File: src/rtl/bcd_down_counter.sv
// Cascadable multi-digit BCD down counter with clamped parallel load, ET/EP enables,
// combinational borrow-out and registered done / load_err pulses.
module bcd_down_counter #(
  parameter int DIGITS = 2,
  parameter bit WRAP   = 1'b1
) (
  input  logic                clk,
  input  logic                CR,
  input  logic                LD_n,
  input  logic                ET,
  input  logic                EP,
  input  logic [4*DIGITS-1:0] D,
  output logic [4*DIGITS-1:0] Q,
  output logic                bo,
  output logic                zero,
  output logic                done,
  output logic                load_err
);

  localparam int W = 4 * DIGITS;
  localparam logic [W-1:0] ZEROS = {W{1'b0}};
  localparam logic [W-1:0] NINES = {DIGITS{4'd9}};

  logic [W-1:0] dec_val;
  logic [W-1:0] load_val;
  logic         load_bad;

  function automatic logic [3:0] clamp_digit(input logic [3:0] dig);
    return (dig > 4'd9) ? 4'd9 : dig;
  endfunction

  // Ripple-borrow decrement of the current state and clamped load value
  always_comb begin
    logic borrow;
    borrow   = 1'b1;
    dec_val  = ZEROS;
    load_val = ZEROS;
    load_bad = 1'b0;
    for (int i = 0; i < DIGITS; i++) begin
      if (borrow) begin
        if (Q[4*i +: 4] == 4'd0) begin
          dec_val[4*i +: 4] = 4'd9;
        end else begin
          dec_val[4*i +: 4] = Q[4*i +: 4] - 4'd1;
        end
      end else begin
        dec_val[4*i +: 4] = Q[4*i +: 4];
      end
      borrow            = borrow & (Q[4*i +: 4] == 4'd0);
      load_val[4*i +: 4] = clamp_digit(D[4*i +: 4]);
      load_bad          = load_bad | (D[4*i +: 4] > 4'd9);
    end
  end

  assign zero = (Q == ZEROS);
  assign bo   = ET & zero;

  // State and pulse registers; priority is clear, load, count, hold
  always_ff @(posedge clk) begin
    if (CR) begin
      Q        <= ZEROS;
      done     <= 1'b0;
      load_err <= 1'b0;
    end else if (!LD_n) begin
      Q        <= load_val;
      done     <= 1'b0;
      load_err <= load_bad;
    end else if (ET && EP) begin
      load_err <= 1'b0;
      if (zero) begin
        // The all-zero step is never a "counted arrival" at zero
        Q    <= WRAP ? NINES : ZEROS;
        done <= 1'b0;
      end else begin
        Q    <= dec_val;
        done <= (dec_val == ZEROS);
      end
    end else begin
      Q        <= Q;
      done     <= 1'b0;
      load_err <= 1'b0;
    end
  end

endmodule

File: config.mk
export PLATFORM = asap7
export DESIGN_NAME = bcd_down_counter
export DESIGN_NICKNAME = d
export VERILOG_FILES = /design/src/rtl/bcd_down_counter.sv
export SDC_FILE = /design/constraint.sdc
export NUM_CORES = 1
export LEC_CHECK = 0
export BUFFER_PORTS_ARGS = -buffer_cell BUFx2_ASAP7_75t_R
export CAP_MARGIN = 5
export CORE_MARGIN = 1.5
export CORE_UTILIZATION = 45
export CORNER = BC
export CTS_CLUSTER_DIAMETER = 5
export DETAILED_ROUTE_END_ITERATION = 8
export HOLD_SLACK_MARGIN = 3.0
export PLACE_DENSITY = 0.73
export SLEW_MARGIN = 20
export SYNTH_ARGS = -nofsm -noshare
export SYNTH_HDL_FRONTEND = slang
export SYNTH_SLANG_ARGS = --single-unit
File: constraint.sdc
# times in ps, capacitances in fF
create_clock -name clk -period 460 [get_ports clk]
set_clock_uncertainty 15 [all_clocks]
set_input_delay 46 -clock clk [delete_from_list [all_inputs] [get_ports clk]]
set_output_delay 46 -clock clk [all_outputs]
set_load 3 [all_outputs]
* Word level (Yosys, flattened, before mapping) *
Cells that the tools add are included.

storage, ports and cells
  flip-flop bits (word level) = 10
  bits of input ports = 13
  logic and storage cells = 27

cells by class
  $add $sub $neg = 2
  $lt $le $gt $ge = 2
  equal/unequal tests = 1
  mux-type cells = 8
  bitwise logic cells = 4
  reductions and logical operators = 7

operators with widths
  operator             number
  $mux 8               3
  $mux 4               5
  $logic_not 8->1      2
  $gt 4x4->1 const B   2
  $logic_not 4->1      2
  $sub 4x1->4 const B  2
  $reduce_or 4->1      1
  $ne 2x1->1 const B   1
  $not 1->1            2
  $reduce_or 2->1      1
  $and 1x1->1          1
  $logic_and 1x1->1    1
  $or 1x1->1           1

* Longest topological paths before layout *
Gate-level depths: netlist of the first run.

  word-level depth = 6
  gate-level depth with buffers = 5

* Worst setup path after synthesis of the first run *
Ideal clock, no wire load.

  path kind = reg2out
  start = reg Q[0]
  end = out bo
  data arrival time = 138.5 ps
  setup slack = 260.5 ps
  stages on the path, launching flop included = 5
  buffers on the path = 1
  cell sequence = DFFHQNx1 > AND3x1 > BUFx6f > AND4x2 > AND3x1

between the ends
  word-level cells in the longest chain between the ends = 2

RTL lines
  item                      line  source
  start: declaration        13    output logic [4*DIGITS-1:0] Q,
  start signal: assignment  65    Q <= load_val;
  start signal: assignment  72    Q <= WRAP ? NINES : ZEROS;
  start signal: assignment  75    Q <= dec_val;
  $logic_not 8->1           55    assign zero = (Q == ZEROS);
  $and 1x1->1               56    assign bo = ET & zero;
  end: declaration          14    output logic bo,

No other way between the ends.

* Final worst setup path of the first run *
Ends and elaborated chain as after synthesis.

==> results of run 1 <==
==> area by class of cell <==
class / instances / area (um^2)
Clock buffer: 4 / 0.335
Multi-Input combinational cell: 60 / 6.24
Tap cell: 34 / 0.991
Timing Repair Buffer: 24 / 1.75
Fill cell: 141 / 8.72
Inverter: 14 / 0.612
Sequential cell: 10 / 2.92
==> cells in the final DEF (no fill, tap or decap) <==
cell type  count
BUFx2         27
INVx1         14
DFFHQNx1      10
AND3x1        10
NAND2x1        8
OA21x2         8
AND2x2         4
AO21x1         4
OA211x2        4
OR3x1          4
AND4x1         3
XNOR2x2        2
OAI21x1        2
AOI21x1        2
AND5x1         2
AND4x2         1
NOR2x1         1
AO32x2         1
OA221x2        1
AOI211x1       1
OR4x1          1
NAND3x1        1
BUFx4f         1
==> power by group <==
group          internal [mW]  leakage (nW)  switching, mW
Clock                 0.0140         0.217         0.0127
Sequential            0.0355          1.61        0.00338
Combinational         0.0159          5.81         0.0164
==> critical path: cells and delay by family (launching register included) <==
kind / cells / cell delay, ps
buffers and inverters: 1 / 17
flip-flops: 1 / 50
AND/OR/NAND/NOR: 3 / 98
==> kinds of logic after synthesis <==
family | after synthesis | synth area share (%)
buf+inv | 16 | 8.32
compound gates | 23 | 26.4
flops | 10 | 29.2
simple gates | 35 | 32.8
xor+xnor | 2 | 3.21
==> worst paths after layout <==
| kind | end | cells after the start | slack [ps] |
|---|---|---|---|
| hold reg to reg | Q[4] | 2 | 40 |
| setup reg to reg | done | 3 | 284 |
| setup / recovery | bo | 4 | 204 |
| hold / removal | Q[5] | 3 | 20 |
==> registers in the layout (all words and copies together) (netlist names) <==
name      flops
load_err      1
done          1
Q             8
==> per-layer routing <==
metal	up-vias	part of all wire, %
M7	-	0
M6	0	0
M5	0	9.8
M4	18	12
M3	53	44
M2	455	34
M1	356	-
==> stage by stage <==
step | util [%] | setup WS [ps] | instances | total power, mW
finish | 59.6 | 204 | 146 | 0.0978
global route | 59.6 | 198 | 146 | 0.101
CTS | 59.6 | 204 | 146 | 0.0982
detailed placement | 58.0 | 238 | 142 | 0.0723
global placement | 58.0 | 240 | 142 | 0.0721
floorplan | - | 260 | 86 | 0.0650
==> results.json, run 1 <==
{
  "clock.fmax_mhz": 3900,
  "critical_path_class": "reg -> out",
  "wl_m3_um": 100,
  "final_max_slew_viol_count": 0,
  "finalSetupTns_ps": 0,
  "final_area_um2": 12.8,
  "routed_wl_um": 225,
  "wire_per_inst_um": 1.54,
  "htree_levels": 1,
  "grt_use_m4_pct": 2.17,
  "end_kind": "output pin",
  "grt_pass1_vias": 903,
  "ys_top_cells_by_count": "INVx1, AND3x1, DFFHQNx1",
  "clockBufferDepth": 2,
  "finalCritPeriodShare_pct": 55.7,
  "startpoint": "Q[0]",
  "dr_total_vias": 882,
  "drv_cap": 0,
  "io_buffers": 24,
  "startpoint_type": "flop",
  "grt_max_degree": 14,
  "core_area_um2": 21.6,
  "synth_area_leaders": "DFFHQNx1, AND3x1, OA21x2",
  "worstHoldStart": "CR",
  "ys_ff_latch": 10,
  "rsz0062_at_grt": "false",
  "synth_ff_type": "DFFHQNx1",
  "drc": 0,
  "gr-total-overflow": 0,
  "drt_iter0_drc": 20,
  "syn_area_um2": 9.99,
  "avgSynthCellArea_um2": 0.116,
  "grt_pass1_wl_um": 378,
  "tightest_slew_ps": 55.4,
  "nets": 126,
  "grtUsageTotal_pct": 5.01,
  "yosysTopAreaCell": "DFFHQNx1",
  "area_growth_pct": 28.6,
  "drtPass1Iterations": 3,
  "fp-row-count": 17,
  "hold_class": "in -> reg",
  "slew_headroom_pct": 82.7,
  "whs_ps": 20.1,
  "path_clk_slew_ps": 16,
  "min_period_ps": 256,
  "dieWidth_um": 7.71,
  "die_height_um": 7.71,
  "synth_cell_type_count": 23,
  "initial_core_util_pct": 46.3,
  "dieArea_um2": 59.5,
  "clock_latency_ps": 30,
  "m2_length_um": 76,
  "cpMostUsedCell": "AND3x1",
  "status": "finished clean",
  "wl_m4_um": 26,
  "p_leak_nw": 7.64,
  "yosys_warnings": 1,
  "critical_path.max_stage_delay_ps": 50,
  "cp.arrival_ps": 195,
  "peakVddDrop_mv": 2.15,
  "ios": 25,
  "yosys.area.top_type_share_pct": 29.2,
  "hold_buffers": 0,
  "syn_nets": 99,
  "m2_usage_pct": 9.41,
  "path_cells": "AND3x1, AND4x2, AND3x1, BUFx2",
  "cts_tree": "done",
  "ctsResizeCount": 0,
  "detail_route.vias_per_cell": 6.04,
  "postSynthCellCount": 86,
  "synth.most_common_cell": "INVx1",
  "antenna_left": 0,
  "clock_sinks": 10,
  "cp_max_fo": 10,
  "place_hpwl_um": 182,
  "post_dp_cell_area_um2": 12.5,
  "ys_seq_area_share_pct": 29.2,
  "gr-usage-m3_pct": 9.23,
  "required_ps": 399,
  "busiest_layer": "M2",
  "finalSetupViolCount": 0,
  "layout-drive-gt1-share_pct": 43.8,
  "rr_startpoint": "Q[0]",
  "hold_viol_final": 0,
  "cts_buffers": 3,
  "slowest_stage": "DFFHQNx1",
  "routabilityCongestion": 0.496,
  "async_flop_share_pct": 0,
  "antennaDiodeCount": 0,
  "cts_setup_buffers": 0,
  "p_per_area_nw_per_um2": 7610,
  "cts.root.buffer_cell": "BUFx2"
}
Note: power is estimated with default switching activity, not from simulation.
==> run 2, diff against run 1 <==
- clock period: 460 -> 250 ps (I/O delays scaled with it)
==> run 2 against run 1 <==
Wire length is 3.6% higher. Power is 85% higher. Critical path type unchanged. Largest cell class unchanged. Register-to-register slack worse by 210 ps. Global-route usage is 0.13 points lower. Critical path depth stayed put.
==> results.json, run 2 (synthesized netlist as in run 1, its figures left out) <==
{
  "end_kind": "output pin",
  "layout_common_cells": "BUFx2, INVx1, DFFHQNx1, AND3x1",
  "wire_per_inst_um": 1.59,
  "rsz0062_at_grt": "false",
  "htree_levels": 1,
  "fp-row-count": 17,
  "grt_pass1_vias": 850,
  "final_max_slew_viol_count": 0,
  "cp_max_fo": 10,
  "clkPwrFrac_pct": 27.2,
  "cts_buffers": 3,
  "tightest_slew_ps": 55.8,
  "status": "finished clean",
  "area_growth_pct": 29.3,
  "path_clk_slew_ps": 16,
  "clock_latency_ps": 30,
  "power.internal_mw": 0.121,
  "startpoint": "Q[0]",
  "critical_path_class": "reg -> out",
  "detail_route.vias_per_cell": 6.28,
  "grtUsageTotal_pct": 4.88,
  "gr-total-overflow": 0,
  "drtPass1Iterations": 3,
  "finalCritPeriodShare_pct": 94.4,
  "place_hpwl_um": 195,
  "rr_startpoint": "Q[0]",
  "grt_pass1_wl_um": 369,
  "required_ps": 210,
  "cts_setup_buffers": 0,
  "min_period_ps": 236,
  "hold_viol_final": 0,
  "drc": 0,
  "r2r_slack_ps": 72,
  "pwr-share-comb_pct": 33.1,
  "whs_ps": 9.63,
  "finalSetupTns_ps": 0,
  "antenna_left": 0,
  "clockBufferDepth": 2,
  "drv_cap": 0,
  "clock.fmax_mhz": 4240,
  "drt_iter0_drc": 23,
  "power_switching_share_pct": 33.3,
  "p_per_area_nw_per_um2": 14000,
  "cpMostUsedCell": "AND3x1",
  "p_sw_mw": 0.0601,
  "finalSetupViolCount": 0,
  "top_regs": "Q x8, done x1, load_err x1",
  "cts_tree": "done",
  "dieWidth_um": 7.71,
  "routed_wl_um": 233,
  "die_height_um": 7.71,
  "p_leak_nw": 7.69,
  "routabilityCongestion": 0.503,
  "dr_total_vias": 923,
  "initial_core_util_pct": 46.3,
  "antennaDiodeCount": 0,
  "cp.arrival_ps": 196,
  "slowest_stage": "DFFHQNx1",
  "post_dp_cell_area_um2": 12.5,
  "startpoint_type": "flop",
  "peakVddDrop_mv": 5.44,
  "seqPwrFrac_pct": 39.7,
  "slew_headroom_pct": 82.6,
  "cts.root.buffer_cell": "BUFx2",
  "critical_path.max_stage_delay_ps": 50,
  "crit_buf_inv": 1,
  "crit_family": "simple AND/OR/NAND/NOR gates",
  "worstHoldStart": "D[1]",
  "clock_sinks": 10,
  "layout-drive-gt1-share_pct": 44.2,
  "dieArea_um2": 59.5,
  "hold_class": "in -> reg",
  "ios": 25,
  "final_common_cell": "BUFx2",
  "nets": 127,
  "largest_reg_flops": 8,
  "grt_max_degree": 14,
  "top_register": "Q",
  "core_area_um2": 21.6,
  "io_buffers": 24,
  "final_area_um2": 12.9,
  "path_cells": "AND3x1, AND4x2, AND3x1, BUFx2"
}
## run 2: worst min-delay path: cells and delay by family
family	cells	cell delay [ps]
AOI/OAI and AO/OA	2	30
buffers and inverters	1	11
## run 2: final cells by class
type,instances,area (um^2)
multi-input cells,60,6.24
flip-flops and latches,10,2.92
well taps,34,0.991
inverters,14,0.612
clock buffers,4,0.335
fillers,130,8.65
repair buffers,25,1.82
## run 2: final timing paths
kind	end	cells past startpoint
max reg2reg	Q[2]	4
max	bo	4
min	Q[1]	3
min reg2reg	Q[4]	2
## run 2: per-layer routing
layer	vias to the layer above	track usage (%)	wire length, um
M4	15	1.89	29
M5	0	3.13	19
M6	0	0	0
M7	-	0	0
M1	358	-	-
M3	61	9.34	108
M2	489	9.56	76
## run 2: what timing repair did
action / in CTS / in global routing
hold buffers: 1 / 0
gates resized for setup: 0 / 0
hold endpoints to repair: 2 / 0
## run 2: power by group through the flow
stage / clock network (mW) / registers, mW / logic [mW]
after global routing: 0.0509 / 0.0720 / 0.0621
after detailed placement: 0 / 0.0736 / 0.0596
after CTS: 0.0490 / 0.0716 / 0.0600
final: 0.0491 / 0.0717 / 0.0598
after global placement: 0 / 0.0735 / 0.0593
after floorplan: 0 / 0.0728 / 0.0468
## run 2: through the flow
| stage | worst slack [ps] | instances | utilization [%] | total power, mW |
|---|---|---|---|---|
| after floorplan | 71.5 | 86 | - | 0.120 |
| after global placement | 51.4 | 142 | 58.0 | 0.133 |
| after detailed placement | 49.0 | 142 | 58.0 | 0.133 |
| after CTS | 14.8 | 147 | 59.9 | 0.181 |
| after global routing | 8.64 | 147 | 59.9 | 0.185 |
| final | 13.9 | 147 | 59.9 | 0.181 |
==> run 3, diff against run 2 <==
- CORE_UTILIZATION: 45 -> 50
- PLACE_DENSITY: 0.73 -> 0.8
- RECOVER_POWER: unset -> 100
==> run 3 against run 2 <==
Sequential share of layout area grew 0.31 points. Critical endpoint unchanged. Final cell count shrank 2.0%. Worst hold slack gained 1.2 ps. Global-route usage grew 0.21 points. Via count shrank 4.4%.
==> results.json, run 3 (synthesized netlist as in run 1, its figures left out) <==
{
  "routed_wl_um": 231,
  "grt_max_degree": 14,
  "rr_startpoint": "Q[0]",
  "clock.fmax_mhz": 4280,
  "top_regs": "Q x8, done x1, load_err x1",
  "cts_setup_buffers": 0,
  "antenna_left": 0,
  "finalSetupViolCount": 0,
  "clock_sinks": 10,
  "hold_buffers": 1,
  "largest_reg_flops": 8,
  "cp.arrival_ps": 194,
  "tightest_slew_ps": 56.0,
  "path_cells": "AND3x1, AND4x2, AND3x1, BUFx2",
  "nets": 127,
  "r2r_cells": 4,
  "io_buffers": 24,
  "cts_tree": "done",
  "p_leak_nw": 7.60,
  "die_height_um": 7.47,
  "final_common_cell": "BUFx2",
  "critical_path.max_stage_delay_ps": 49,
  "path_clk_slew_ps": 14,
  "required_ps": 210,
  "cp_max_fo": 10,
  "drc": 0,
  "critical_path_class": "reg -> out",
  "dieArea_um2": 55.8,
  "slew_headroom_pct": 82.5,
  "startpoint": "Q[0]",
  "initial_core_util_pct": 52.2,
  "wire_per_inst_um": 1.60,
  "dieWidth_um": 7.47,
  "startpoint_type": "flop",
  "routabilityCongestion": 0.487,
  "core_area_um2": 19.1,
  "fin_ws_ps": 16.1,
  "fp-row-count": 16,
  "status": "finished clean",
  "clock_latency_ps": 29,
  "area_growth_pct": 27.6,
  "final_max_slew_viol_count": 0,
  "clockBufferDepth": 2,
  "layout-drive-gt1-share_pct": 43.8,
  "p_total_mw": 0.169,
  "cts.root.buffer_cell": "BUFx2",
  "hold_class": "in -> reg",
  "detail_route.vias_per_cell": 6.13,
  "p_per_area_nw_per_um2": 13200,
  "grt_pass1_vias": 882,
  "slowest_stage": "DFFHQNx1",
  "cpMostUsedCell": "AND3x1",
  "grt_pass1_wl_um": 374,
  "drtPass1Iterations": 2,
  "setup.worst_path.end": "bo",
  "htree_levels": 1,
  "grtUsageTotal_pct": 5.09,
  "layout_common_cells": "BUFx2, INVx1, DFFHQNx1, AND3x1",
  "cts_buffers": 3,
  "top_register": "Q",
  "end_kind": "output pin",
  "gr-total-overflow": 0,
  "finalCritPeriodShare_pct": 93.6,
  "finalSetupTns_ps": 0,
  "dr_total_vias": 882,
  "fillers": 133,
  "ctsResizeCount": 0,
  "peakVddDrop_mv": 2.90,
  "worst_r2r_endpoint": "Q[2]",
  "antennaDiodeCount": 0,
  "hold_viol_final": 0,
  "drt_iter0_drc": 26,
  "ios": 25,
  "place_hpwl_um": 190,
  "place_ws_ps": 49.0,
  "rsz0062_at_grt": "false",
  "min_period_ps": 234,
  "r2r_slack_ps": 73,
  "drv_cap": 0
}
[run 3: changes by cell type in the layout (fill, tap and decap cells not counted), sizes merged]
cell	delta
BUF	-1
[run 3: how the worst min path moves through the flow]
stage,startpoint,to,slack [ps],depth (start not counted)
after floorplan,CR,Q[5],15,2
after global placement,CR,Q[5],32,3
after detailed placement,CR,Q[5],32,3
after CTS,D[1],Q[1],11,3
after global routing,D[1],Q[1],10,3
final,D[1],Q[1],11,3
[run 3: cell type report]
type                            instances  area, um^2  area share (%)
Timing Repair Buffer                   25        1.82            14.3
Inverter                               14       0.612            4.81
Clock buffer                            3       0.219            1.72
Multi-Input combinational cell         60        6.24            49.0
Sequential cell                        10        2.92            22.9
Tap cell                               32       0.933            7.32
[run 3: report_power, final]
part	internal (mW)	total, mW	switching, mW
logic	0.0295	0.0597	0.0302
clock network	0.0162	0.0371	0.0209
registers	0.0655	0.0718	0.00628
[run 3: metrics by stage]
stage / hold slack [ps] / cells / cell area, um^2 / utilization, %
after floorplan: 15.0 / 86 / 9.99 / -
after global placement: 32.3 / 140 / 12.5 / 65.1
after detailed placement: 32.1 / 140 / 12.5 / 65.1
after CTS: 10.6 / 144 / 12.7 / 66.6
after global routing: 9.91 / 144 / 12.7 / 66.6
final: 10.8 / 144 / 12.7 / 66.6
[run 3: worst max-delay path: cells and delay by family, from the launching register on]
| family | cells | cell delay, ps |
|---|---|---|
| buffers and inverters | 1 | 17 |
| DFF | 1 | 49 |
| and+or+nand+nor | 3 | 98 |
[run 3: metal layers]
metal / routed length [um] / part of all wire [%] / GRT usage, %
M7: 0 / 0 / 0
M5: 17 / 7.4 / 3.53
M6: 0 / 0 / 0
M2: 76 / 33 / 8.84
M4: 26 / 11 / 2.32
M3: 110 / 48 / 10.3
